## src/rtl/cmd_arbiter.sv

```systemverilog
`default_nettype none
// ============================================================================
// Module   : cmd_arbiter
// Purpose  : Two-requester round-robin arbiter for the FIR command FIFO write
//            port; keeps a write header and its data nibble together.
// Revision : 1.0 - initial release
// ============================================================================
module cmd_arbiter #(
    parameter int CNT_W = 8
) (
    input  logic             clk,
    input  logic             rst,
    input  logic             req0_valid,
    input  logic [3:0]       req0_data,
    output logic             req0_ready,
    input  logic             req1_valid,
    input  logic [3:0]       req1_data,
    output logic             req1_ready,
    input  logic             full,
    output logic             wr_en,
    output logic [3:0]       wr_data,
    output logic [1:0]       grant,
    output logic             busy,
    output logic [CNT_W-1:0] pkt_cnt0,
    output logic [CNT_W-1:0] pkt_cnt1
);

    localparam logic [1:0]       C_OP_WRITE = 2'b01;
    localparam logic [CNT_W-1:0] C_CNT_ONE  = {{(CNT_W-1){1'b0}}, 1'b1};

    typedef enum logic [0:0] {
        ST_IDLE = 1'b0,
        ST_HOLD = 1'b1
    } state_t;

    state_t           r_state;
    state_t           w_state_nxt;
    logic             r_owner;
    logic             r_prio;
    logic [CNT_W-1:0] r_cnt0;
    logic [CNT_W-1:0] r_cnt1;

    logic [1:0]       w_valid;
    logic             w_winner;
    logic [1:0]       w_grant;
    logic             w_fire;
    logic [3:0]       w_sel_data;
    logic             w_complete;
    logic             w_take_owner;

    assign w_valid = {req1_valid, req0_valid};

    always_comb begin
        w_winner     = 1'b0;
        w_grant      = 2'b00;
        w_state_nxt  = r_state;
        w_complete   = 1'b0;
        w_take_owner = 1'b0;

        case (r_state)
            ST_IDLE: begin
                if (req0_valid && req1_valid) begin
                    w_winner = r_prio;
                end else begin
                    w_winner = req1_valid;
                end
                if (|w_valid) begin
                    w_grant = {w_winner, ~w_winner};
                end
            end
            ST_HOLD: begin
                w_winner = r_owner;
                w_grant  = {r_owner, ~r_owner};
            end
            default: begin
                w_winner = 1'b0;
                w_grant  = 2'b00;
            end
        endcase

        w_fire     = (|(w_grant & w_valid)) & ~full;
        w_sel_data = w_winner ? req1_data : req0_data;

        // The data beat in HOLD is payload only and is never opcode-decoded.
        case (r_state)
            ST_IDLE: begin
                if (w_fire) begin
                    if (w_sel_data[3:2] == C_OP_WRITE) begin
                        w_state_nxt  = ST_HOLD;
                        w_take_owner = 1'b1;
                    end else begin
                        w_complete = 1'b1;
                    end
                end
            end
            ST_HOLD: begin
                if (w_fire) begin
                    w_state_nxt = ST_IDLE;
                    w_complete  = 1'b1;
                end
            end
            default: begin
                w_state_nxt = ST_IDLE;
            end
        endcase
    end

    always_ff @(posedge clk or posedge rst) begin
        if (rst) begin
            r_state <= ST_IDLE;
            r_owner <= 1'b0;
            r_prio  <= 1'b0;
            r_cnt0  <= '0;
            r_cnt1  <= '0;
        end else begin
            r_state <= w_state_nxt;
            if (w_take_owner) begin
                r_owner <= w_winner;
            end
            if (w_complete) begin
                r_prio <= ~w_winner;
                if (w_winner) begin
                    r_cnt1 <= r_cnt1 + C_CNT_ONE;
                end else begin
                    r_cnt0 <= r_cnt0 + C_CNT_ONE;
                end
            end
        end
    end

    assign grant      = w_grant;
    assign req0_ready = ~full & w_grant[0];
    assign req1_ready = ~full & w_grant[1];
    assign wr_en      = w_fire;
    assign wr_data    = w_fire ? w_sel_data : 4'b0000;
    assign busy       = (r_state == ST_HOLD);
    assign pkt_cnt0   = r_cnt0;
    assign pkt_cnt1   = r_cnt1;

endmodule
`default_nettype wire
```

## config.mk

```make
export PLATFORM = ihp-sg13g2
export DESIGN_NAME = cmd_arbiter
export DESIGN_NICKNAME = d
export VERILOG_FILES = /design/src/rtl/cmd_arbiter.sv
export SDC_FILE = /design/constraint.sdc
export NUM_CORES = 1
export LEC_CHECK = 0
export ABC_CLOCK_PERIOD_IN_PS = 1500
export BUFFER_PORTS_ARGS = -buffer_cell sg13g2_buf_4
export CAP_MARGIN = 30
export CORE_AREA = 20 20 83 86
export CTS_CLUSTER_DIAMETER = 200
export DETAILED_ROUTE_END_ITERATION = 7
export DIE_AREA = 0 0 103 106
export PLACE_DENSITY = 0.75
export SLEW_MARGIN = 25
export SYNTH_ARGS = -nofsm -noshare
export SYNTH_HDL_FRONTEND = slang
export SYNTH_SLANG_ARGS = --single-unit
```

## constraint.sdc

```tcl
create_clock -name clk -period 1.5 [get_ports clk]
set_input_delay 0.3 -clock clk [delete_from_list [all_inputs] [get_ports clk]]
set_output_delay 0.3 -clock clk [all_outputs]
set_load 0.01 [all_outputs]
```

==> summary.md, run 1 <==
| Metric | Value |
|---|---|
| Crit Path Max Fanout | `8` |
| CP cell instances | `nor2b_1 > a21oi_2 > inv_4 > nand2_1 > a21oi_1 > buf_4` |
| Post-DR wirelength/cell | `24.0 µm` |
| Share of layout cells above drive strength 1 | `between 30% and 40%` |
| Die Ht | `106 µm` |
| Top-area cell type share of the netlist area | `approximately half` |
| Placed insts | `~140` |
| Top-count cell post-synth | `dfrbpq_1` |
| Delay-heaviest family, CP | `compound AO/OA/AOI/OAI gates` |
| GP Congestion | `~0.55` |
| Pwr Total | `1.67 mW` |
| Total inserted antenna cells | `0` |
| Number of synthesized register bits | `19` |
| Starting Density | `47.5%` |
| Final worst slack | `around 0.13 ns` |
| Sink Count | `19` |
| Final Hold Vio Count | `0` |
| Fill count | `202` |
| Final Cell Area | `between 2000 and 2500 µm²` |
| Metal2 usage | `about an eighth` |
| # Taps | `0` |
| Warnings from Yosys | `1` |
| Avg Inst Size Synth | `17.2 µm²` |
| DRT iter0 DRCs | `40` |
| Net switching fraction of the power | `between 20% and 30%` |
| Core footprint | `roughly 3800 µm²` |
| Worst Path Buf+Inv | `2` |
| VDD IR max | `approximately 3500 µV` |
| Seq/Total Area, Yosys | `roughly half` |
| Cell count after synthesis | `roughly 100` |
| Final nets | `~160` |
| Clock power share | `between 10% and 20%` |
| CP max stage delay | `0.25 ns` |
| CTS tree | `built` |
| Die area | `10900 µm²` |
| Synth top cells by count | `dfrbpq_1, nand2_1, xnor2_1` |
| Sw power | `between 0.4 and 0.5 mW` |
| Setup_tns | `0 ns` |
| Area Overhead vs Synth | `34.8%` |
| Top-Level Pins | `39` |
| Worst-Skew Late Latency | `roughly 0.19 ns` |
| Final setup vio count | `0` |
| Rel. slew slack | `just under 90%` |
| CP required | `between 1 and 1.5 ns` |
| Routing usage on Metal3 | `around 8.3%` |
| Top post-synthesis cells by area | `dfrbpq_1, xnor2_1, nand2_1` |
| Final cell count without fillers | `150` |
| Vias in the first global route | `910` |
| Initial antenna violation count | `0` |
| Hold slack | `0.287 ns` |
| Worst Hold Class | `flop to flop` |
| Drt pass-1 iters | `4` |
| # H-tree levels | `2` |
| Pins Over Slew Limit | `0` |
| Vias per std cell | `between 5 and 6` |
| Post-place instance area | `about 2400 µm²` |
| Tmin final | `roughly 1.4 ns` |
| CP max-delay cell | `dfrbpq_1` |
| Int Power | `1.24 mW` |
| Least-Margin Pin Slew | `roughly 0.33 ns` |
| First-pass GRT wire length | `just under 6000 µm` |
| Drt total wl | `3600 µm` |
| Synth area leader | `dfrbpq_1` |
| Status | `complete, no violations` |
| RSZ-0062 raised after global routing | `no` |
| Rows | `16` |
| Antenna viol nets, final | `0` |
| Seq pwr share | `58.9%` |
| Power per Cell Area | `approximately 690 nW/µm²` |
| WP data arrival | `1.07 ns` |
| Logic pwr share | `just over 30%` |
| Total Routing Usage GR | `about 5%` |
| Netlist Area Pre-Place | `about 1800 µm²` |
| Worst-path clk slew | `approximately 0.06 ns` |
| Leading register cell type out of synthesis | `dfrbpq_1` |
| CP Capture Type | `output port` |
| Vias | `between 800 and 900` |
| Startpoint types | `flop` |
| Multi-input gate area | `around 800 µm²` |
| Die width | `between 100 and 150 µm` |
| Cts-stage hold buffer count | `0` |
| Post-DP HPWL | `approximately 3000 µm` |
| Resized cells post-CTS | `0` |
| CTS Buf Count | `5` |
| Fin crit share | `between 90% and 100%` |
| Root Buffer | `buf_2` |
| Pins over their fanout limit | `0` |
| Post-Place Setup Slack | `roughly 0.044 ns` |
| GR Overflow Total | `0` |
| Drt drc | `0` |
| CTS Buffer Depth | `2` |
| Metal4 Use GR | `0%` |
| GRT busiest layer | `Metal2` |
| Util after Layout | `a little under two thirds` |
| Post-CTS Setup Repair Bufs | `0` |
| Max_cap viols | `0` |
| Reg area | `just over 900 µm²` |
| Leak | `100 nW` |
| Skew final | `0.00672 ns` |
| Syn Nets | `around 120` |
| Largest net degree at the start of global routing | `9` |
| Synth cell types | `23` |
| FMAX | `approximately 730 MHz` |
| PortBufs | `38` |
| Crit Path Category | `flop to output port` |
[power by group through the flow]
stage	Combinational (mW)	Sequential, mW	Clock (mW)
2_1_floorplan	0.222	0.995	0
3_3_place_gp	0.504	0.988	0
3_5_place_dp	0.514	0.995	0
4_1_cts	0.519	0.984	0.180
5_1_grt	0.559	1.00	0.204
6_report	0.511	0.983	0.174
[worst reg2reg max path: stages, from the launching register on]
cell and delay [ns]:
dfrbpq_1 0.25, and2_1 0.11, a21oi_2 0.19, inv_4 0.08, nor4_2 0.30, nand4_1 0.19, xnor2_1 0.12
[cell type report]
type	count	area share, %
clock buffer	5	1.88
clock inverter	1	0.226
inverter	9	2.26
multi-input combinational	74	33.0
sequential	19	38.6
timing repair buffer	42	24.1
[cell usage in the layout (no fill, tap or decap), drive strengths merged, types with 2 or more instances in the layout]
cell type and instances:
inv 10, nand3 5, nor3 2, nor2b 4
nor4 2, nand2b 2, xor2 3, dfrbpq 19
nand4 3, xnor2 13, o21ai 6, nand2 14
nor2 6, mux2 2, a21oi 6, and2 3
buf 47
[kinds of logic (layout without fill, tap and decap cells)]
logic type / after synthesis / in the layout / share of synthesized area (%)
mux: 2 / 2 / 2.03
flops: 19 / 19 / 52.0
buf+inv: 11 / 57 / 3.85
simple gates: 44 / 44 / 22.8
xor+xnor: 16 / 16 / 13.0
compound gates: 12 / 12 / 6.38
[sequential cells by signal, indices dropped and copies added, names as in the netlist]
| name | flops |
|---|---|
| busy | 1 |
| r_owner | 1 |
| r_prio | 1 |
| pkt_cnt0 | 8 |
| pkt_cnt1 | 8 |
[layer usage]
layer   up-vias  wire [µm]
Metal1      446          -
Metal2      397       1790
Metal3        8       1780
Metal4        0         24
Metal5        -          0
[worst paths after layout]
kind | startpoint | end | slack, ns | depth (start not counted)
max in group asynchronous | rst | pkt_cnt0[0] | 0.81 | 3
min | pkt_cnt0[7] | pkt_cnt0[7] | 0.29 | 1
max | busy | wr_data[1] | 0.13 | 6
max reg2reg | busy | pkt_cnt0[7] | 0.14 | 6
min in group asynchronous | rst | pkt_cnt1[5] | 0.38 | 2
min reg2reg | pkt_cnt0[7] | pkt_cnt0[7] | 0.29 | 1
(Power assumes the default switching activity.)
==> inputs of run 2 (changes only) <==
--- a/config.mk
+++ b/config.mk
@@ -5,14 +5,14 @@
 export SDC_FILE = /design/constraint.sdc
 export NUM_CORES = 1
 export LEC_CHECK = 0
-export ABC_CLOCK_PERIOD_IN_PS = 1500
+export ABC_CLOCK_PERIOD_IN_PS = 1750
 export BUFFER_PORTS_ARGS = -buffer_cell sg13g2_buf_4
 export CAP_MARGIN = 30
 export CORE_AREA = 20 20 83 86
 export CTS_CLUSTER_DIAMETER = 200
 export DETAILED_ROUTE_END_ITERATION = 7
 export DIE_AREA = 0 0 103 106
-export PLACE_DENSITY = 0.75
+export PLACE_DENSITY = 0.81
 export SLEW_MARGIN = 25
 export SYNTH_ARGS = -nofsm -noshare
 export SYNTH_HDL_FRONTEND = slang
==> constraint.sdc (replaced) <==
create_clock -name clk -period 1.75 [get_ports clk]
set_input_delay 0.35 -clock clk [delete_from_list [all_inputs] [get_ports clk]]
set_output_delay 0.35 -clock clk [all_outputs]
set_load 0.01 [all_outputs]
==> run 2 against run 1 <==
  * Clock power is 16% lower
  * First-iteration DRC count is 28% lower
  * Sequential power is 14% lower
  * Global-route usage is 0.096 points higher
  * Sequential cell count stayed put
==> summary.md, run 2 (synthesis results as in run 1) <==
| Metric | Value |
|---|---|
| Status | `complete, no violations (unchanged)` |
| CP required | `1.40 ns (was 1.20 ns)` |
| DRT iter0 DRCs | `29 (was 40)` |
| Rel. slew slack | `86.2% (was 86.6%)` |
| Commonest non-fill, non-tap cell in the layout | `buf_4 (unchanged)` |
| Final setup vio count | `0 (unchanged)` |
| RSZ-0062 raised after global routing | `no (unchanged)` |
| FMAX | `a little under 700 MHz` |
| Hold slack | `0.286 ns (was 0.287 ns)` |
| Depth of the worst hold-timing path | `1 (unchanged)` |
| Resized cells post-CTS | `0 (unchanged)` |
| Vias | `819 (was 851)` |
| Crit Path Max Fanout | `8 (unchanged)` |
| Antenna viol nets, final | `0 (unchanged)` |
| HP Start | `pkt_cnt0[7] (unchanged)` |
| Die area | `10900 µm² (unchanged)` |
| Post-CTS Setup Repair Bufs | `0 (unchanged)` |
| Total Routing Usage GR | `5.17% (was 5.08%)` |
| Hold endpoint | `pkt_cnt0[7] (unchanged)` |
| Starting Density | `47.5% (unchanged)` |
| CTS tree | `built (unchanged)` |
| Startpoint types | `primary input (was flop)` |
| Pins over their fanout limit | `0 (unchanged)` |
| Final Cell Area | `2400 µm² (was 2410 µm²)` |
| Power per Cell Area | `595 nW/µm² (was 692 nW/µm²)` |
| Root Buffer | `buf_2 (unchanged)` |
| # Taps | `0 (unchanged)` |
| Cts-stage hold buffer count | `0 (unchanged)` |
| VDD IR max | `2580 µV (was 3460 µV)` |
| Drt pass-1 iters | `4 (unchanged)` |
| Top-Level Pins | `39 (unchanged)` |
| Metal4 wire length | `28 µm (was 24 µm)` |
| Share of layout cells above drive strength 1 | `32.2% (was 33.3%)` |
| Reg-to-Reg End | `pkt_cnt1[3] (was pkt_cnt0[7])` |
| Most frequent cells in the layout | `buf_4, dfrbpq_1, nand2_1 (unchanged)` |
| Rows | `16 (unchanged)` |
| Post-DP HPWL | `3110 µm (was 2970 µm)` |
| GR Overflow Total | `0 (unchanged)` |
| Tmin final | `1.47 ns` |
| CTS Buffer Depth | `2 (unchanged)` |
| Leak | `101 nW (was 100 nW)` |
| FF-to-FF setup slack | `0.40 ns (was 0.14 ns)` |
| Die width | `103 µm (unchanged)` |
| WP data arrival | `1.12 ns (was 1.07 ns)` |
| Core footprint | `3770 µm² (unchanged)` |
| R2r startpoint | `busy (unchanged)` |
| Wl on Metal2 | `2380 µm (was 1790 µm)` |
| Worst Hold Class | `flop to flop (unchanged)` |
| Post-DR wirelength/cell | `24.8 µm (was 24.0 µm)` |
| Metal3 wire length | `1280 µm (was 1780 µm)` |
| CP Capture Type | `output port (unchanged)` |
| Skew final | `0.00274 ns (was 0.00672 ns)` |
| Total inserted antenna cells | `0 (unchanged)` |
| Area Overhead vs Synth | `34.0% (was 34.8%)` |
| Max_cap viols | `0 (unchanged)` |
| Post-place instance area | `2350 µm² (was 2360 µm²)` |
| Pins Over Slew Limit | `0 (unchanged)` |
| Die Ht | `106 µm (unchanged)` |
| Sink Count | `19 (unchanged)` |
| R2R cell count | `6 (unchanged)` |
| Setup_tns | `0 ns (unchanged)` |
| Drt drc | `0 (unchanged)` |
| Vias per std cell | `5.50 (was 5.67)` |
| Least-Margin Pin Slew | `0.347 ns (was 0.335 ns)` |
| Vias in the first global route | `831 (was 910)` |
| Final nets | `163 (was 164)` |
| PortBufs | `38 (unchanged)` |
| First-pass GRT wire length | `5980 µm (was 5950 µm)` |
| # H-tree levels | `2 (unchanged)` |
| CTS Buf Count | `5 (unchanged)` |
| Largest net degree at the start of global routing | `9 (unchanged)` |
| Crit Path Category | `primary input to output port (was flop to output port)` |
| Fin crit share | `between 80 and 90%` |
| Worst-Skew Late Latency | `0.18 ns (was 0.19 ns)` |
| Initial antenna violation count | `0 (unchanged)` |
| GP Congestion | `0.517 (was 0.545)` |
| Fill count | `205 (was 202)` |
| Final Hold Vio Count | `0 (unchanged)` |
| Worst-path clk slew | `0.05 ns (was 0.06 ns)` |
| Drt total wl | `3690 µm (was 3600 µm)` |
-- run 2: cell types whose count changed in the layout (fill, tap and decap cells not counted) --
cell    change
buf_1       -1
nor2_1      +1
nor2_2      -1
or2_1       +1
or2_2       -1
-- run 2: area by class of cell --
cell class	count	area, µm²	share of cell area, %
clock inverter	1	5.44	0.227
sequential	19	931	38.8
multi-input combinational	74	791	33.0
clock buffer	5	45.4	1.89
timing repair buffer	41	573	23.9
inverter	9	54.4	2.27
-- run 2: worst max-delay path by stage --
| stage | end | start |
|---|---|---|
| final | wr_data[2] | req0_valid |
| after global routing | wr_data[1] | r_owner |
| after CTS | wr_data[2] | r_owner |
| after detailed placement | pkt_cnt1[3] | req1_valid |
| after global placement | pkt_cnt0[7] | req1_valid |
| after floorplan | pkt_cnt1[7] | req1_valid |
-- run 2: per-stage QoR --
step,cells,power (mW),utilization [%],setup slack (ns)
6_report,149,1.43,63.6,0.284
5_1_grt,149,1.51,63.6,0.151
4_1_cts,149,1.44,63.6,0.273
3_5_place_dp,143,1.30,62.3,0.230
3_3_place_gp,143,1.28,62.3,0.294
2_1_floorplan,104,1.04,-,0.453
-- run 2: worst max-delay path, cell delays in order --
cell and delay (ns):
buf_4 0.07, o21ai_1 0.29, or2_1 0.25, a21oi_1 0.06
buf_4 0.09
-- run 2: power by group --
group / switching (mW) / total [mW] / internal (mW)
registers: 0.0906 / 0.846 / 0.755
logic: 0.193 / 0.438 / 0.245
clock network: 0.0870 / 0.146 / 0.0584
-- run 2: per-layer routing --
| layer | track usage [%] | vias up | part of all wire [%] |
|---|---|---|---|
| Metal2 | 15.4 | 366 | 65 |
| Metal1 | - | 445 | - |
| Metal4 | 0 | 0 | 0.76 |
| Metal5 | 0 | - | 0 |
| Metal3 | 6.68 | 8 | 35 |
==> inputs of run 3 (changes only) <==
==> config.mk (replaced) <==
export PLATFORM = ihp-sg13g2
export DESIGN_NAME = cmd_arbiter
export DESIGN_NICKNAME = d
export VERILOG_FILES = /design/src/rtl/cmd_arbiter.sv
export SDC_FILE = /design/constraint.sdc
export NUM_CORES = 1
export LEC_CHECK = 0
export ABC_CLOCK_PERIOD_IN_PS = 1200
export BUFFER_PORTS_ARGS = -buffer_cell sg13g2_buf_4
export CAP_MARGIN = 30
export CORE_MARGIN = 20
export CORE_UTILIZATION = 45
export CTS_CLUSTER_DIAMETER = 200
export DETAILED_ROUTE_END_ITERATION = 7
export PLACE_DENSITY = 0.82
export SLEW_MARGIN = 25
export SYNTH_ARGS = -nofsm -noshare
export SYNTH_HDL_FRONTEND = slang
export SYNTH_SLANG_ARGS = --single-unit
==> constraint.sdc (replaced) <==
create_clock -name clk -period 1.2 [get_ports clk]
set_input_delay 0.24 -clock clk [delete_from_list [all_inputs] [get_ports clk]]
set_output_delay 0.24 -clock clk [all_outputs]
set_load 0.01 [all_outputs]
==> run 3 against run 2 <==
  * The flow now finishes with violations (setup timing)
  * Combinational power up 89%
  * Largest cell class unchanged
  * Power up 60%
  * Highest routed layer unchanged
  * Register-to-register slack worse by 0.43 ns
==> summary.md, run 3 (synthesis results as in run 1) <==
| Metric | Value |
|---|---|
| Status | `finished with violations (was complete, no violations)` |
| Failing checks | `setup timing` |
| Logic pwr share | `36.4% (was 30.7%)` |
| Die Ht | `103 µm (was 106 µm)` |
| GP Congestion | `0.487 (was 0.517)` |
| Pins Over Slew Limit | `0 (unchanged)` |
| Root Buffer | `buf_2 (unchanged)` |
| Final setup vio count | `7 (was 0)` |
| Total inserted antenna cells | `0 (unchanged)` |
| DRT iter0 DRCs | `49 (was 29)` |
| CTS tree | `built (unchanged)` |
| Sink Count | `19 (unchanged)` |
| # Taps | `0 (unchanged)` |
| Hold slack | `0.287 ns (was 0.286 ns)` |
| Total Routing Usage GR | `5.28% (was 5.17%)` |
| Fill count | `150 (was 205)` |
| Clock power share | `9.5% (was 10.2%)` |
| Rel. slew slack | `87.7% (was 86.2%)` |
| Cts-stage hold buffer count | `0 (unchanged)` |
| Vias | `933 (was 819)` |
| VDD IR max | `5530 µV (was 2580 µV)` |
| Area Overhead vs Synth | `48.2% (was 34.0%)` |
| Fin crit share | `107%` |
| Worst-Skew Late Latency | `0.19 ns (was 0.18 ns)` |
| Leak | `80.6 nW (was 101 nW)` |
| Depth of the worst hold-timing path | `1 (unchanged)` |
| Final cell count without fillers | `169 (was 149)` |
| Sw power | `0.600 mW (was 0.370 mW)` |
| FMAX | `between 700 and 800 MHz` |
| Die area | `10600 µm² (was 10900 µm²)` |
| Placed insts | `149 (was 143)` |
| CP required | `0.96 ns (was 1.40 ns)` |
| Vias per std cell | `5.52 (was 5.50)` |
| GR Overflow Total | `0 (unchanged)` |
| Int Power | `1.68 mW (was 1.06 mW)` |
| Final worst slack | `-0.0877 ns (was 0.284 ns)` |
| Rows | `15 (was 16)` |
| Top-Level Pins | `39 (unchanged)` |
| Most frequent cells in the layout | `buf_4, dfrbpq_1, buf_1 (was buf_4, dfrbpq_1, nand2_1)` |
| Final Hold Vio Count | `0 (unchanged)` |
| Least-Margin Pin Slew | `0.307 ns (was 0.347 ns)` |
| Share of layout cells above drive strength 1 | `40.2% (was 32.2%)` |
| Starting Density | `50.2% (was 47.5%)` |
| Pwr Total | `2.28 mW (was 1.43 mW)` |
| Setup_tns | `-0.286 ns (was 0 ns)` |
| # H-tree levels | `2 (unchanged)` |
| First-pass GRT wire length | `6030 µm (was 5980 µm)` |
| Vias in the first global route | `875 (was 831)` |
| Pins over their fanout limit | `0 (unchanged)` |
| Worst-path clk slew | `0.06 ns (was 0.05 ns)` |
| HP Start | `pkt_cnt1[7] (was pkt_cnt0[7])` |
| Net switching fraction of the power | `26.3% (was 25.9%)` |
| Post-DP HPWL | `3080 µm (was 3110 µm)` |
| WP data arrival | `1.05 ns (was 1.12 ns)` |
| Startpoint types | `flop (was primary input)` |
| Tmin final | `between 1 and 1.5 ns` |
| R2R cell count | `8 (was 6)` |
| Power per Cell Area | `859 nW/µm² (was 595 nW/µm²)` |
| CP startpoint | `busy (was req0_valid)` |
| Core footprint | `3570 µm² (was 3770 µm²)` |
| Skew final | `0.00710 ns (was 0.00274 ns)` |
| Antenna viol nets, final | `0 (unchanged)` |
| Initial antenna violation count | `0 (unchanged)` |
| R2r startpoint | `busy (unchanged)` |
| Post-DR wirelength/cell | `25.2 µm (was 24.8 µm)` |
| Largest net degree at the start of global routing | `9 (unchanged)` |
| Worst Hold Class | `flop to flop (unchanged)` |
| Drt drc | `0 (unchanged)` |
| Max_cap viols | `0 (unchanged)` |
| Die width | `103 µm (about the same)` |
| CTS Buf Count | `5 (unchanged)` |
| CP Capture Type | `output port (unchanged)` |
| Crit Path Category | `flop to output port (was primary input to output port)` |
| PortBufs | `38 (unchanged)` |
| Commonest non-fill, non-tap cell in the layout | `buf_4 (unchanged)` |
| Crit Path Max Fanout | `6 (was 8)` |
| Drt total wl | `4260 µm (was 3690 µm)` |
| CTS Buffer Depth | `2 (unchanged)` |
| Seq pwr share | `54.1% (was 59.2%)` |
| RSZ-0062 raised after global routing | `yes (was no)` |
| Drt pass-1 iters | `4 (unchanged)` |
| Final nets | `183 (was 163)` |
[run 3: changes by cell type in the layout (fill, tap and decap cells not counted), moves of 2 or more]
cell / previous run / this run
buf_1: 3 / 14
buf_2: 5 / 10
buf_8: 0 / 4
dfrbpq_1: 19 / 16
dfrbpq_2: 0 / 3
inv_1: 9 / 7
inv_2: 0 / 2
[run 3: stage by stage]
stage          instance area, µm²  setup WS (ns)  util [%]
2_1_floorplan                1790         0.0134         -
3_3_place_gp                 2430         0.0177      68.1
3_5_place_dp                 2430        -0.0126      68.1
4_1_cts                      2570        -0.0527      72.0
5_1_grt                      2650         -0.155      74.5
6_report                     2650        -0.0877      74.5
[run 3: per-layer routing]
layer	wire length, µm	GRT usage, %
Metal5	0	0
Metal2	2690	15.5
Metal3	1420	6.78
Metal4	155	0
[run 3: area by class of cell]
| type | instances | area, µm² | share of cell area (%) |
|---|---|---|---|
| sequential | 19 | 936 | 35.3 |
| multi-input combinational | 74 | 816 | 30.8 |
| timing repair buffer | 61 | 793 | 29.9 |
| inverter | 9 | 58.1 | 2.19 |
| clock buffer | 5 | 45.4 | 1.71 |
| clock inverter | 1 | 5.44 | 0.205 |
[run 3: worst paths after layout]
path	slack, ns	endpoint
setup / recovery	-0.09	wr_data[3]
hold / removal	0.29	pkt_cnt1[7]
setup reg to reg	-0.03	pkt_cnt1[7]
min in group asynchronous	0.35	busy
hold reg to reg	0.29	pkt_cnt1[7]
max in group asynchronous	0.57	pkt_cnt1[4]
[run 3: repair_timing]
action | CTS | global route
pin swaps | 2 | 4
setup buffers | 7 | 7
gates resized for setup | 7 | 10
endpoints found under the hold margin | 0 | 0
setup endpoints to repair | 8 | 14
[run 3: power by group through the flow]
stage | logic [mW] | clock network (mW) | registers (mW)
2_1_floorplan | 0.277 | 0 | 1.24
3_3_place_gp | 0.677 | 0 | 1.24
3_5_place_dp | 0.694 | 0 | 1.24
4_1_cts | 0.773 | 0.220 | 1.23
5_1_grt | 0.892 | 0.243 | 1.25
6_report | 0.830 | 0.216 | 1.24
[run 3: worst max-delay path, stage by stage, from the launching register on]
cell,delay (ns)
dfrbpq_2,0.22
and2_1,0.10
a21oi_2,0.05
buf_4,0.10
inv_4,0.03
buf_8,0.07
nand2_1,0.06
a21oi_1,0.11
buf_4,0.12
